$ cat src/rtl/muldiv_ctrl.sv
// muldiv_ctrl: sequencer between the CPU control unit and the multi-cycle
// multiplier/divider datapaths. It latches one request at a time, pulses the
// selected unit's start line and waits out the unit's fixed latency. It then
// captures the result into the architectural HI/LO registers. The block also
// handles MTHI/MTLO writes and short-circuits a divide by zero.
module muldiv_ctrl #(
   parameter int N   = 32,
   parameter int LAT = 33
) (
   input  logic         clk,
   input  logic         reset,
   input  logic         op_valid,
   input  logic         op_sel,
   input  logic [N-1:0] srcA,
   input  logic [N-1:0] srcB,
   input  logic         wr_hi,
   input  logic         wr_lo,
   input  logic [N-1:0] wr_data,
   output logic         multCtrl,
   output logic         divCtrl,
   output logic [N-1:0] opA,
   output logic [N-1:0] opB,
   input  logic [N-1:0] mult_hi,
   input  logic [N-1:0] mult_lo,
   input  logic [N-1:0] div_hi,
   input  logic [N-1:0] div_lo,
   output logic [N-1:0] hi,
   output logic [N-1:0] lo,
   output logic         busy,
   output logic         done,
   output logic         div_zero
);

   // The counter must hold LAT-1. With LAT of 1 that value is zero, so the
   // counter is still given at least one bit.
   localparam int CW = (LAT > 1) ? $clog2(LAT) : 1;

   typedef enum logic [2:0] {
      IDLE    = 3'd0,
      START   = 3'd1,
      WAIT    = 3'd2,
      CAPTURE = 3'd3,
      DZERO   = 3'd4
   } state_t;

   state_t          state_r;
   logic [CW-1:0]   cnt_r;
   logic            is_div_r;

   // The stall request is raised in every state except IDLE, so the
   // acceptance cycle itself is not stalled.
   assign busy = (state_r != IDLE);

   // Sequencer FSM. Start pulses and done are registered, so each one is
   // high for exactly the state that owns it.
   always_ff @(posedge clk) begin
      if (reset) begin
         state_r  <= IDLE;
         cnt_r    <= {CW{1'b0}};
         is_div_r <= 1'b0;
         opA      <= {N{1'b0}};
         opB      <= {N{1'b0}};
         hi       <= {N{1'b0}};
         lo       <= {N{1'b0}};
         multCtrl <= 1'b0;
         divCtrl  <= 1'b0;
         done     <= 1'b0;
         div_zero <= 1'b0;
      end else begin
         case (state_r)
            IDLE: begin
               // MTHI/MTLO writes land even when a request is accepted in the
               // same cycle. That operation's capture overwrites them later.
               if (wr_hi) begin
                  hi <= wr_data;
               end
               if (wr_lo) begin
                  lo <= wr_data;
               end
               if (op_valid) begin
                  opA      <= srcA;
                  opB      <= srcB;
                  is_div_r <= op_sel;
                  if (op_sel && (srcB == {N{1'b0}})) begin
                     // A divide by zero never starts the divider.
                     state_r <= DZERO;
                     done    <= 1'b1;
                  end else begin
                     state_r  <= START;
                     multCtrl <= ~op_sel;
                     divCtrl  <= op_sel;
                  end
               end
            end
            START: begin
               multCtrl <= 1'b0;
               divCtrl  <= 1'b0;
               cnt_r    <= CW'(LAT - 1);
               state_r  <= WAIT;
            end
            WAIT: begin
               // The count runs from LAT-1 down to 0, so WAIT lasts LAT cycles.
               if (cnt_r == {CW{1'b0}}) begin
                  state_r <= CAPTURE;
                  done    <= 1'b1;
               end else begin
                  cnt_r <= cnt_r - CW'(1);
               end
            end
            CAPTURE: begin
               done    <= 1'b0;
               state_r <= IDLE;
               if (is_div_r) begin
                  hi       <= div_hi;
                  lo       <= div_lo;
                  div_zero <= 1'b0;
               end else begin
                  hi <= mult_hi;
                  lo <= mult_lo;
               end
            end
            DZERO: begin
               done     <= 1'b0;
               div_zero <= 1'b1;
               state_r  <= IDLE;
            end
            default: begin
               state_r  <= IDLE;
               multCtrl <= 1'b0;
               divCtrl  <= 1'b0;
               done     <= 1'b0;
            end
         endcase
      end
   end

endmodule

$ cat config.mk
export PLATFORM = ihp-sg13g2
export DESIGN_NAME = muldiv_ctrl
export DESIGN_NICKNAME = d
export VERILOG_FILES = /design/src/rtl/muldiv_ctrl.sv
export SDC_FILE = /design/constraint.sdc
export NUM_CORES = 1
export LEC_CHECK = 0
export ABC_AREA = 1
export BUFFER_PORTS_ARGS = -buffer_cell sg13g2_buf_2
export CORE_MARGIN = 20
export CORE_UTILIZATION = 45
export CTS_BUF_LIST = sg13g2_buf_16
export DETAILED_ROUTE_END_ITERATION = 12
export GPL_ROUTABILITY_DRIVEN = 0
export PLACE_DENSITY = 0.76
export SLEW_MARGIN = 0
export SYNTH_ARGS = -nofsm -noshare
export SYNTH_HDL_FRONTEND = slang
export SYNTH_SLANG_ARGS = --single-unit
$ cat constraint.sdc
create_clock -name clk -period 1.12 [get_ports clk]
set_input_delay 0.336 -clock clk [delete_from_list [all_inputs] [get_ports clk]]
set_output_delay 0.336 -clock clk [all_outputs]
set_load 0.01 [all_outputs]
==> Word-level counts from Yosys, hierarchy flattened <==
Cells that the tools add are included.
{ "totals": {"output_inout_bits": 133, "input_bits": 230, "regBits": 142, "elab_cells": 68} }
{ "classes": {"bitwise_logic": 3, "n_reduce_logical": 17, "eq_ne": 12, "add_sub_neg": 1, "mux": 24} }
{ "op_table": {"columns": ["op", "count"], "rows": [
  ["2-to-1 mux 32 bit", 4],
  ["one-hot mux 32 bit (2 select lines)", 2],
  ["zero test 32 bit", 1],
  ["inequality test 2 bit, second input constant", 8],
  ["one-hot mux 6 bit (2 select lines)", 1],
  ["AND reduction 2 bit", 6],
  ["2-to-1 mux 3 bit", 3],
  ["one-hot mux 3 bit (3 select lines)", 1],
  ["2-to-1 mux 1 bit", 8],
  ["equality test 3 x 2 -> 1 bit, second input constant", 2],
  ["zero test 6 bit", 1],
  ["2-to-1 mux 6 bit", 1],
  ["one-hot mux 1 bit (2 select lines)", 3],
  ["nonzero test 2 bit", 3],
  ["subtractor 6 x 1 -> 6 bit, second input constant", 1],
  ["AND reduction 4 bit", 1],
  ["equality test 3 x 1 -> 1 bit, second input constant", 1],
  ["equality test 3 bit, second input constant", 1],
  ["zero test 3 bit", 1],
  ["inverter 1 bit", 3],
  ["one-hot mux 1 bit (3 select lines)", 1],
  ["AND reduction 3 bit", 1],
  ["nonzero test 3 bit", 1],
  ["OR reduction 3 bit", 1],
  ["logical AND 1 bit", 1]
]} }

==> Longest topological paths before layout <==
Gate-level depths: netlist of the first run.
{ "depth": {"ltp_word": 5, "ltp_mapped": 10, "mapped_depth_nobuf": 10} }

==> Least setup slack after synthesis of the first run <==
No wires, ideal clock.
{ "synth_path": {"path_kind": "input to register", "from": "in srcB[21]", "to": "reg done", "arrival_ns": 0.914, "slack_ns": 0.080, "t_required_ns": 0.994, "setup_ns": 0.126, "n_path_buf": 0, "path_stages": 10, "cell_sequence": "nor2_1 nand2_1 nor2_1 nand2_1 nor2_1 nand2_1 nand2_1 nand3_1 nand2_1 a21oi_1"} }
{ "synth_via": {"elab_chain_cells": 4} }
{ "synth_lines": {"columns": ["element", "line", "text"], "rows": [
  ["from (decl)", "15", "input logic [N-1:0] srcB,"],
  ["zero test 32 bit", "84", "if (op_sel && (srcB == {N{1'b0}})) begin"],
  ["logical AND 1 bit", "84", null],
  ["inequality test 2 bit (no line)", null, null],
  ["AND reduction 4 bit (no line)", null, null],
  ["to (signal assigned)", "87", "done <= 1'b1;"],
  ["to (signal assigned)", "105", "done <= 1'b1;"],
  ["to (signal assigned)", "111", "done <= 1'b0;"],
  ["to (decl)", "30", "output logic done,"]
]} }
Every way passes these cells.
A chain may end at the register's enable or synchronous reset.

==> Final worst setup path of the first run <==
{ "layout_path": {"from": "reg state_r[2]", "to": "reg opA[7]"} }
{ "layout_via": {"elab_chain_cells": 2} }
{ "layout_lines": {"columns": ["element", "line", "text"], "rows": [
  ["from (decl)", "46", "state_t state_r;"],
  ["from (signal assigned)", "58", "state_r <= IDLE;"],
  ["from (signal assigned)", "86", "state_r <= DZERO;"],
  ["from (signal assigned)", "89", "state_r <= START;"],
  ["zero test 3 bit", "70", "case (state_r)"],
  ["AND reduction 2 bit (no line)", null, null],
  ["to (signal assigned)", "61", "opA <= {N{1'b0}};"],
  ["to (signal assigned)", "81", "opA <= srcA;"],
  ["to (decl)", "21", "output logic [N-1:0] opA,"]
]} }
Every way passes these cells.

==> results of run 1 <==
[cell families after synthesis]
kind of cell           count (synthesis)  share of synthesized area [%]
AO/OA/AOI/OAI                        351                           23.6
multiplexers                          19                           2.55
other                                  1                         0.0537
buffers and inverters                172                           9.26
AND/OR/NAND/NOR                      216                           13.1
flip-flops                           142                           51.5
[repair_timing]
action                                  in CTS  in global routing
gates resized for setup                     43                 68
setup buffers                               17                 18
endpoints found under the setup margin      89                137
pin swaps                                    9                 28
hold buffers                                 0                  0
gates cloned                                 0                  0
[worst min-delay path by stage]
| stage | from | endpoint | depth (start not counted) |
|---|---|---|---|
| final | reset | lo[21] | 2 |
| after global routing | reset | lo[23] | 2 |
| after CTS | reset | lo[23] | 2 |
| after detailed placement | opA[28] | opA[28] | 2 |
| after global placement | opB[8] | opB[8] | 2 |
| after floorplan | cnt_r[3] | cnt_r[3] | 2 |
[flip-flops by register name (all words and copies together), names as in the netlist]
| name | flops |
|---|---|
| opA | 32 |
| done | 1 |
| divCtrl | 1 |
| is_div_r | 1 |
| opB | 32 |
| cnt_r | 6 |
| hi | 32 |
| multCtrl | 1 |
| lo | 32 |
| state_r | 3 |
| div_zero | 1 |
[cell type report]
cell class | instances | area (sq um)
tie | 142 | 1030
inverter | 108 | 628
clock inverter | 14 | 76.2
timing repair buffer | 531 | 5460
clock buffer | 49 | 2220
fill | 1289 | 7600
multi-input combinational | 586 | 5410
sequential | 142 | 6970
[Yosys cell counts]
cell / number
a21oi_1: 206
and3_1: 2
buf_1: 24
buf_2: 27
buf_4: 9
buf_8: 4
dfrbpq_1: 142
inv_1: 101
inv_2: 5
inv_4: 2
mux2_1: 19
nand2_1: 81
nand2_2: 7
nand2b_1: 14
nand3_1: 7
nand4_1: 3
nor2_1: 43
nor2_2: 2
nor2b_1: 47
nor3_1: 8
nor3_2: 1
nor4_1: 1
o21ai_1: 145
tiehi: 1
[critical path: cells and delay by family, from the launching register on]
kind / cells / cell delay (ns)
buffers and inverters: 6 / 0.47
AO/OA/AOI/OAI: 2 / 0.14
AND/OR/NAND/NOR: 3 / 0.22
flip-flops: 1 / 0.20
[power by group through the flow]
stage	Combinational [mW]	Clock, mW	Sequential, mW
after CTS	5.52	8.65	9.09
after floorplan	2.55	0	9.28
final	6.11	8.59	9.11
after global routing	6.65	8.91	9.20
after detailed placement	5.09	0	9.13
after global placement	4.99	0	9.09
[layer usage]
layer	vias to the layer above	GRT usage (%)	wire, um
Metal1	4309	-	-
Metal2	3675	28.1	20700
Metal3	189	19.0	18700
Metal4	0	0.255	1350
Metal5	-	0	0
[stage by stage]
step                cell area, sq um  power [mW]  TNS [ns]  cells  worst slack, ns
floorplan                      14500        11.8         0   1042           0.0803
global route                   21800        24.8     -6.05   1572           -0.117
CTS                            21300        23.3   -0.0524   1559          -0.0479
finish                         21800        23.8    -0.119   1572          -0.0313
detailed placement             18700        14.2    -0.982   1479           -0.164
global placement               18700        14.1    -0.489   1479           -0.126
==> run_results.csv, run 1 <==
group,metric,value,unit
run_status,status,"complete, but fails checks",
run_status,violations,"max-fanout violations, negative setup slack",
synth,syn_avg_cell_area,15.0,sq um
setup_path,worstSetupPathType,"reg2reg",
pwr,switching_share,24.8,%
clock_network,cts.path.max_buffers,3,
sta,slew_violations,0,
clock_network,cts.clk_slew.worst_paths,0.02,ns
hold_path,hold_class,"in2reg",
floorplan,die_height,213,um
clock_network,cts_root_buf,"buf_16",
pwr,p_leak,679,nW
finish,n_antenna_cell,0,
finish,final_util,74.1,%
sta,maxSlewHeadroom,91.9,%
floorplan,nWellTaps,0,
floorplan,dieArea,45500,sq um
clock_network,htreeDepth,5,
place,port_buffers,362,
global_route,grt_max_degree,17,
sta,min_period,1.15,ns
clock_network,clk_latency,0.29,ns
synth,yosysUniqueCellTypes,24,
sta,tightest_slew,0.204,ns
setup_path,slowest_stage,"dfrbpq_2",
global_route,grt_pass1_vias,8385,
detailed_routing,vias_per_cell,5.20,
global_route,track_usage,11.6,%
setup_path,required,1.28,ns
setup_path,endpoint,"opA[7]",
setup_path,startpoint,"state_r[2]",
setup_path,r2r_slack,-0.03,ns
finish,syn2layout_area_growth,61.2,%
clock_network,tritoncts,"done",
detailed_routing,vias,8173,
setup_path,cp.arrival,1.32,ns
floorplan,rows,45,
synth,synth_seq_cells,142,
global_route,grt_overflow,0,
clock_network,cts-buffers-inserted,49,
pwr,vdd.ir_drop.worst,28400,uV
sta,layout_setup_ws,-0.0313,ns
setup_path,reg2reg_from,"state_r[2]",
floorplan,coreArea,29400,sq um
detailed_routing,wire_per_inst,25.9,um
pwr,p_switching,5.90,mW
finish,layout.nets,1790,
sta,hold_slack,0.210,ns
pwr,intPower,17.9,mW
finish,final_common_cell,"buf_2",
finish,drive_above_1_share,34.7,%
setup_path,cp-end-kind,"flop",
detailed_routing,routed_wl,40800,um
finish,mostFrequentLayoutCells,"buf_2, a21oi_1, o21ai_1",
sta,period_share,103,%
detailed_routing,drt_iter0_markers,427,
detailed_routing,drt.antenna.violating_nets,0,
floorplan,initial_utilization,46.0,%
pwr,p_clk_share,36.1,%
setup_path,critPathMaxStageDelay,0.20,ns
sta,drv_fanout,1,
synth,syn_inst,901,
synth,synth_area_leaders,"dfrbpq_1, a21oi_1, o21ai_1, nand2_1, inv_1",
sta,hold_violations,0,
clock_network,cts_sinks,142,
detailed_routing,drc,0,
synth,syn-cell-area,13500,sq um
setup_path,reg2reg_to,"opA[7]",
synth,ys_seq_area_share,51.5,%
place,hpwl,32100,um
sta,max_freq,869,MHz
synth,synth_top_cell_area_share,51.5,%
sta,rsz0062_at_grt,"true",
pwr,p_comb_share,25.7,%
synth,synth.largest_area_cell,"dfrbpq_1",
floorplan,fp.dieW,213,um
synth,synth_warnings,1,
global_route,grt_pass1_wl,59200,um
setup_path,crit_path_start_kind,"flop",
setup_path,critPathMaxFanout,8,
floorplan,io_pins,363,
setup_path,worstPathCellList,"nor2_2, nand2_2, buf_4, inv_8, nand2_2, buf_8, buf_8, buf_8, buf_2, o21ai_1, a21oi_1",
sta,setup-violations-final,7,
pwr,power_density,1090,nW/um^2
detailed_routing,drtPass1Iterations,4,
global_route,antenna_found_initial,0,
sta,skew,0.00974,ns
setup_path,ff2ff_path_depth,11,
setup_path,worst_path_most_repeated_cell,"buf_8",
pwr,seqPwrFrac,38.3,%
job,maxCapViolations,0,
Power figures use the tool's default switching activity.
==> run 2, diff against run 1 <==
- ABC_CLOCK_PERIOD_IN_PS: unset -> 1120
- SETUP_SLACK_MARGIN: unset -> 0.2
==> run 2 against run 1 <==
Net effect:
- power up 12%
- combinational power rose by 42%
- final cell count increased by 8.0%
- critical path type unchanged
- clock skew down 0.0034 ns
- largest power group unchanged
- clock power up 1%
- the flow still finishes with violations (max-fanout violations, negative setup slack)
- sequential cell count stayed put
- utilization up 10 points
- design area increased by 14%
- die area did not move
- routed wire length increased by 23%
- register-to-register slack got worse by 0.10 ns
==> run_results.csv, run 2 (synthesis gave the netlist of run 1 again) <==
group,metric,value,unit
run_status,status,"complete, but fails checks",
run_status,violations,"max-fanout violations, negative setup slack",
finish,mostFrequentLayoutCells,"buf_2, buf_1, a21oi_1",
clock_network,cts-buffers-inserted,49,
detailed_routing,routed_wl,50200,um
sta,min_period,1.25,ns
sta,tightest_slew,0.206,ns
hold_path,hold_class,"in2reg",
detailed_routing,drt.antenna.violating_nets,0,
detailed_routing,drtPass1Iterations,5,
finish,drive_above_1_share,43.8,%
detailed_routing,vias,9441,
finish,n_antenna_cell,0,
floorplan,rows,45,
setup_path,crit_path_start_kind,"flop",
global_route,grt_max_degree,17,
clock_network,cts.clk_slew.worst_paths,0.02,ns
sta,rsz0062_at_grt,"true",
clock_network,clk_latency,0.29,ns
setup_path,critPathMaxFanout,8,
finish,fillers,908,
pwr,p_leak,607,nW
global_route,grt_pass1_wl,64200,um
sta,drv_fanout,1,
job,maxCapViolations,0,
global_route,grt_overflow,0,
floorplan,io_pins,363,
clock_network,cts_hold_buf,0,
finish,syn2layout_area_growth,83.4,%
finish,final_area,24800,sq um
place,hpwl,32400,um
clock_network,cts.path.max_buffers,3,
sta,hold_violations,0,
place,placed_cell_area,18800,sq um
clock_network,tritoncts,"done",
setup_path,cp.arrival,1.41,ns
clock_network,cts_root_buf,"buf_16",
pwr,power_density,1080,nW/um^2
global_route,antenna_found_initial,0,
detailed_routing,drc,0,
floorplan,nWellTaps,0,
sta,period_share,112,%
sta,setup-violations-final,74,
floorplan,dieArea,45500,sq um
finish,final_common_cell,"buf_2",
detailed_routing,vias_per_cell,5.56,
pwr,vdd.ir_drop.worst,27000,uV
global_route,track_usage,12.7,%
place,port_buffers,362,
floorplan,initial_utilization,46.0,%
floorplan,fp.dieW,213,um
sta,layout_setup_ws,-0.133,ns
clock_network,cts_sinks,142,
setup_path,cp-end-kind,"flop",
sta,hold_slack,0.253,ns
detailed_routing,drt_iter0_markers,648,
global_route,grt_pass1_vias,8848,
setup_path,worstSetupPathType,"reg2reg",
setup_path,required,1.28,ns
sta,max_freq,798,MHz
sta,slew_violations,0,
floorplan,coreArea,29400,sq um
clock_network,htreeDepth,5,
sta,skew,0.00633,ns
finish,layout.nets,1915,
detailed_routing,wire_per_inst,29.6,um
sta,maxSlewHeadroom,91.8,%
floorplan,die_height,213,um
## run 2: cell types whose count changed in the layout (fill, tap and decap cells not counted), sizes merged
cell | previous run | this run
buf | 580 | 705
## run 2: stage by stage
stage,TNS [ns],std cells,utilization (%),power [mW],worst slack (ns)
final,-2.43,1697,84.3,26.8,-0.133
after global routing,-8.76,1697,84.3,27.6,-0.184
after CTS,-0.0188,1633,80.2,25.2,-0.0129
after detailed placement,-3.23,1500,64.1,14.2,-0.172
after global placement,-0.488,1498,64.1,14.1,-0.0825
after floorplan,0,1042,-,12.2,0.117
## run 2: final cells by class
cell class,count,area [sq um],area share (%)
clock buffers,49,2220,8.97
clock inverters,14,76.2,0.307
multi-input cells,586,5800,23.4
tie cells,142,1030,4.16
repair buffers,656,7900,31.9
inverters,108,648,2.61
flip-flops and latches,142,7110,28.7
## run 2: critical path: stages (launching register included)
cell      delay, ns
dfrbpq_2       0.18
nor2_2         0.08
nand2_2        0.08
buf_4          0.09
inv_4          0.03
nand2_2        0.06
buf_8          0.09
buf_8          0.07
buf_16         0.08
buf_16         0.08
o21ai_1        0.18
a21oi_1        0.09
## run 2: per-layer routing
layer | vias to the layer above | part of all wire, % | wire, um | track usage [%]
Metal1 | 4551 | - | - | -
Metal2 | 4431 | 51 | 25400 | 30.8
Metal3 | 455 | 43 | 21800 | 20.7
Metal4 | 4 | 6.1 | 3050 | 0.304
Metal5 | - | 0.034 | 17 | 0
## run 2: power breakdown
group	internal [mW]	switching [mW]	total (mW)
logic	4.69	4.00	8.69
registers	8.79	0.596	9.39
clock network	6.37	2.31	8.68
## run 2: worst paths after layout
kind / startpoint / endpoint / slack [ns] / cells after the start
setup / recovery: state_r[0] / opA[27] / -0.13 / 11
hold / removal: srcA[11] / opA[11] / 0.25 / 3
setup reg to reg: state_r[0] / opA[27] / -0.13 / 11
hold reg to reg: opB[0] / opB[0] / 0.29 / 2
## run 2: what timing repair did
action / in CTS / in global routing
pin swaps: 53 / 45
setup buffers: 70 / 64
setup endpoints to repair: 222 / 248
resized for setup: 272 / 118
endpoints found under the hold margin: 0 / 0
==> run 3, diff against run 2 <==
- PLACE_DENSITY: 0.76 -> unset
- PLACE_DENSITY_LB_ADDON: unset -> 0.12
==> run 3 against run 2 <==
Net effect:
- the run still ends with max-fanout violations, negative setup slack unresolved
- register-to-register slack got worse by 0.02 ns
- clock skew increased by 0.0038 ns
- sequential power increased by 1%
- power increased by 4.3%
- worst hold slack got worse by 0.030 ns
- first-iteration DRC count increased by 6.0%
- combinational power increased by 12%
- clock power increased by 0.6%
- routed wire length increased by 8.8%
- largest power group is now combinational cells
==> run_results.csv, run 3 (synthesis gave the netlist of run 1 again) <==
group,metric,value,unit
finish,mostFrequentLayoutCells,"buf_2, buf_1, o21ai_1",
sta,setup-violations-final,69,
job,maxCapViolations,0,
setup_path,required,1.27,ns
sta,maxSlewHeadroom,91.2,%
setup_path,cp-end-kind,"flop",
setup_path,startpoint,"state_r[2]",
clock_network,cts_root_buf,"buf_16",
sta,layout_setup_ws,-0.150,ns
floorplan,dieArea,45500,sq um
hold_path,hold_class,"in2reg",
setup_path,worstSetupPathType,"reg2reg",
finish,layout.nets,1928,
floorplan,nWellTaps,0,
clock_network,htreeDepth,5,
detailed_routing,drtPass1Iterations,5,
run_status,violations,"max-fanout violations, negative setup slack",
floorplan,io_pins,363,
clock_network,cts_sinks,142,
sta,min_period,1.27,ns
sta,hold_violations,0,
floorplan,die_height,213,um
clock_network,tritoncts,"done",
sta,rsz0062_at_grt,"true",
pwr,p_leak,568,nW
floorplan,rows,45,
finish,syn2layout_area_growth,92.2,%
sta,drv_fanout,1,
setup_path,crit_path_start_kind,"flop",
run_status,status,"complete, but fails checks",
sta,slew_violations,0,
pwr,power_density,1070,nW/um^2
setup_path,slowest_stage,"dfrbpq_2",
pwr,finalPower,27.9,mW
sta,period_share,113,%
setup_path,worstPathCellList,"buf_1, nor2_2, nand2_2, buf_8, buf_16, buf_16, o21ai_1, o21ai_1, a21oi_1",
global_route,grt_pass1_wl,65500,um
clock_network,cts.path.max_buffers,3,
floorplan,initial_utilization,46.0,%
global_route,antenna_found_initial,0,
global_route,grt_pass1_vias,8826,
detailed_routing,vias_per_cell,5.71,
hold_path,hold_path.startpoint,"reset",
detailed_routing,drt.antenna.violating_nets,0,
pwr,vdd.ir_drop.worst,19300,uV
sta,skew,0.0102,ns
detailed_routing,routed_wl,54700,um
clock_network,clk_latency,0.29,ns
global_route,grt_max_degree,17,
place,hpwl,32300,um
finish,n_antenna_cell,0,
detailed_routing,drt_iter0_markers,687,
place,port_buffers,362,
setup_path,r2r_slack,-0.15,ns
setup_path,cp.arrival,1.42,ns
clock_network,cts-buffers-inserted,49,
sta,tightest_slew,0.221,ns
finish,final_util,88.4,%
setup_path,critPathMaxStageDelay,0.20,ns
setup_path,critPathMaxFanout,6,
floorplan,fp.dieW,213,um
finish,drive_above_1_share,44.9,%
floorplan,coreArea,29400,sq um
sta,max_freq,787,MHz
clock_network,cts.clk_slew.worst_paths,0.02,ns
global_route,grt_overflow,0,
setup_path,reg2reg_from,"state_r[2]",
finish,final_common_cell,"buf_2",
detailed_routing,wire_per_inst,32.0,um
detailed_routing,vias,9757,
global_route,track_usage,12.9,%
detailed_routing,drc,0,
run 3: cell count changes in the layout (fill, tap and decap cells not counted), sizes merged:
| cell | delta |
|---|---|
| buf | +13 |
run 3: worst max-delay path, delay by kind of cell, from the launching register on:
kind / cells / cell delay, ns
and+or+nand+nor: 2 / 0.18
AOI/OAI and AO/OA: 3 / 0.38
buffers and inverters: 4 / 0.35
DFF: 1 / 0.20
run 3: metal layers:
| layer | share of wire, % | track usage [%] | wire, um |
|---|---|---|---|
| Metal2 | 53 | 32.8 | 28700 |
| Metal5 | 0.14 | 0 | 75 |
| Metal3 | 41 | 19.9 | 22600 |
| Metal4 | 6.1 | 0.363 | 3330 |
run 3: timing repair:
action	in CTS	in global routing
cloned	0	0
hold buffers	0	0
setup buffers	86	65
endpoints found under the setup margin	229	266
resized for setup	299	173
endpoints found under the hold margin	0	0
pin swaps	56	59
run 3: final timing paths:
kind / cells past startpoint / end
worst max-delay path: 9 / hi[31]
worst min-delay path: 2 / cnt_r[4]
worst max register to register: 9 / hi[31]
worst min register to register: 2 / opA[18]
run 3: final cells by class:
type                    instances  area (sq um)
fillers                       820          3410
flip-flops and latches        142          7100
clock inverters                14          76.2
repair buffers                669          8950
inverters                     108           651
clock buffers                  49          2220
tie cells                     142          1030
multi-input cells             586          5950
run 3: metrics by stage:
step                      cell area (sq um)  hold WS [ns]  cells  TNS (ns)  setup slack, ns
after floorplan                       14900         0.282   1042         0            0.117
after global placement                18700         0.275   1496    -0.588           -0.117
after detailed placement              18700         0.277   1496    -0.740           -0.176
after CTS                             24000         0.206   1645   -0.0499          -0.0499
after global routing                  26000         0.216   1710     -9.75           -0.211
final                                 26000         0.222   1710     -2.39           -0.150
run 3: power by group:
group          total, mW  switching (mW)  internal, mW
clock network       8.73            2.36          6.37
logic               9.69            4.18          5.51
registers           9.48           0.688          8.79
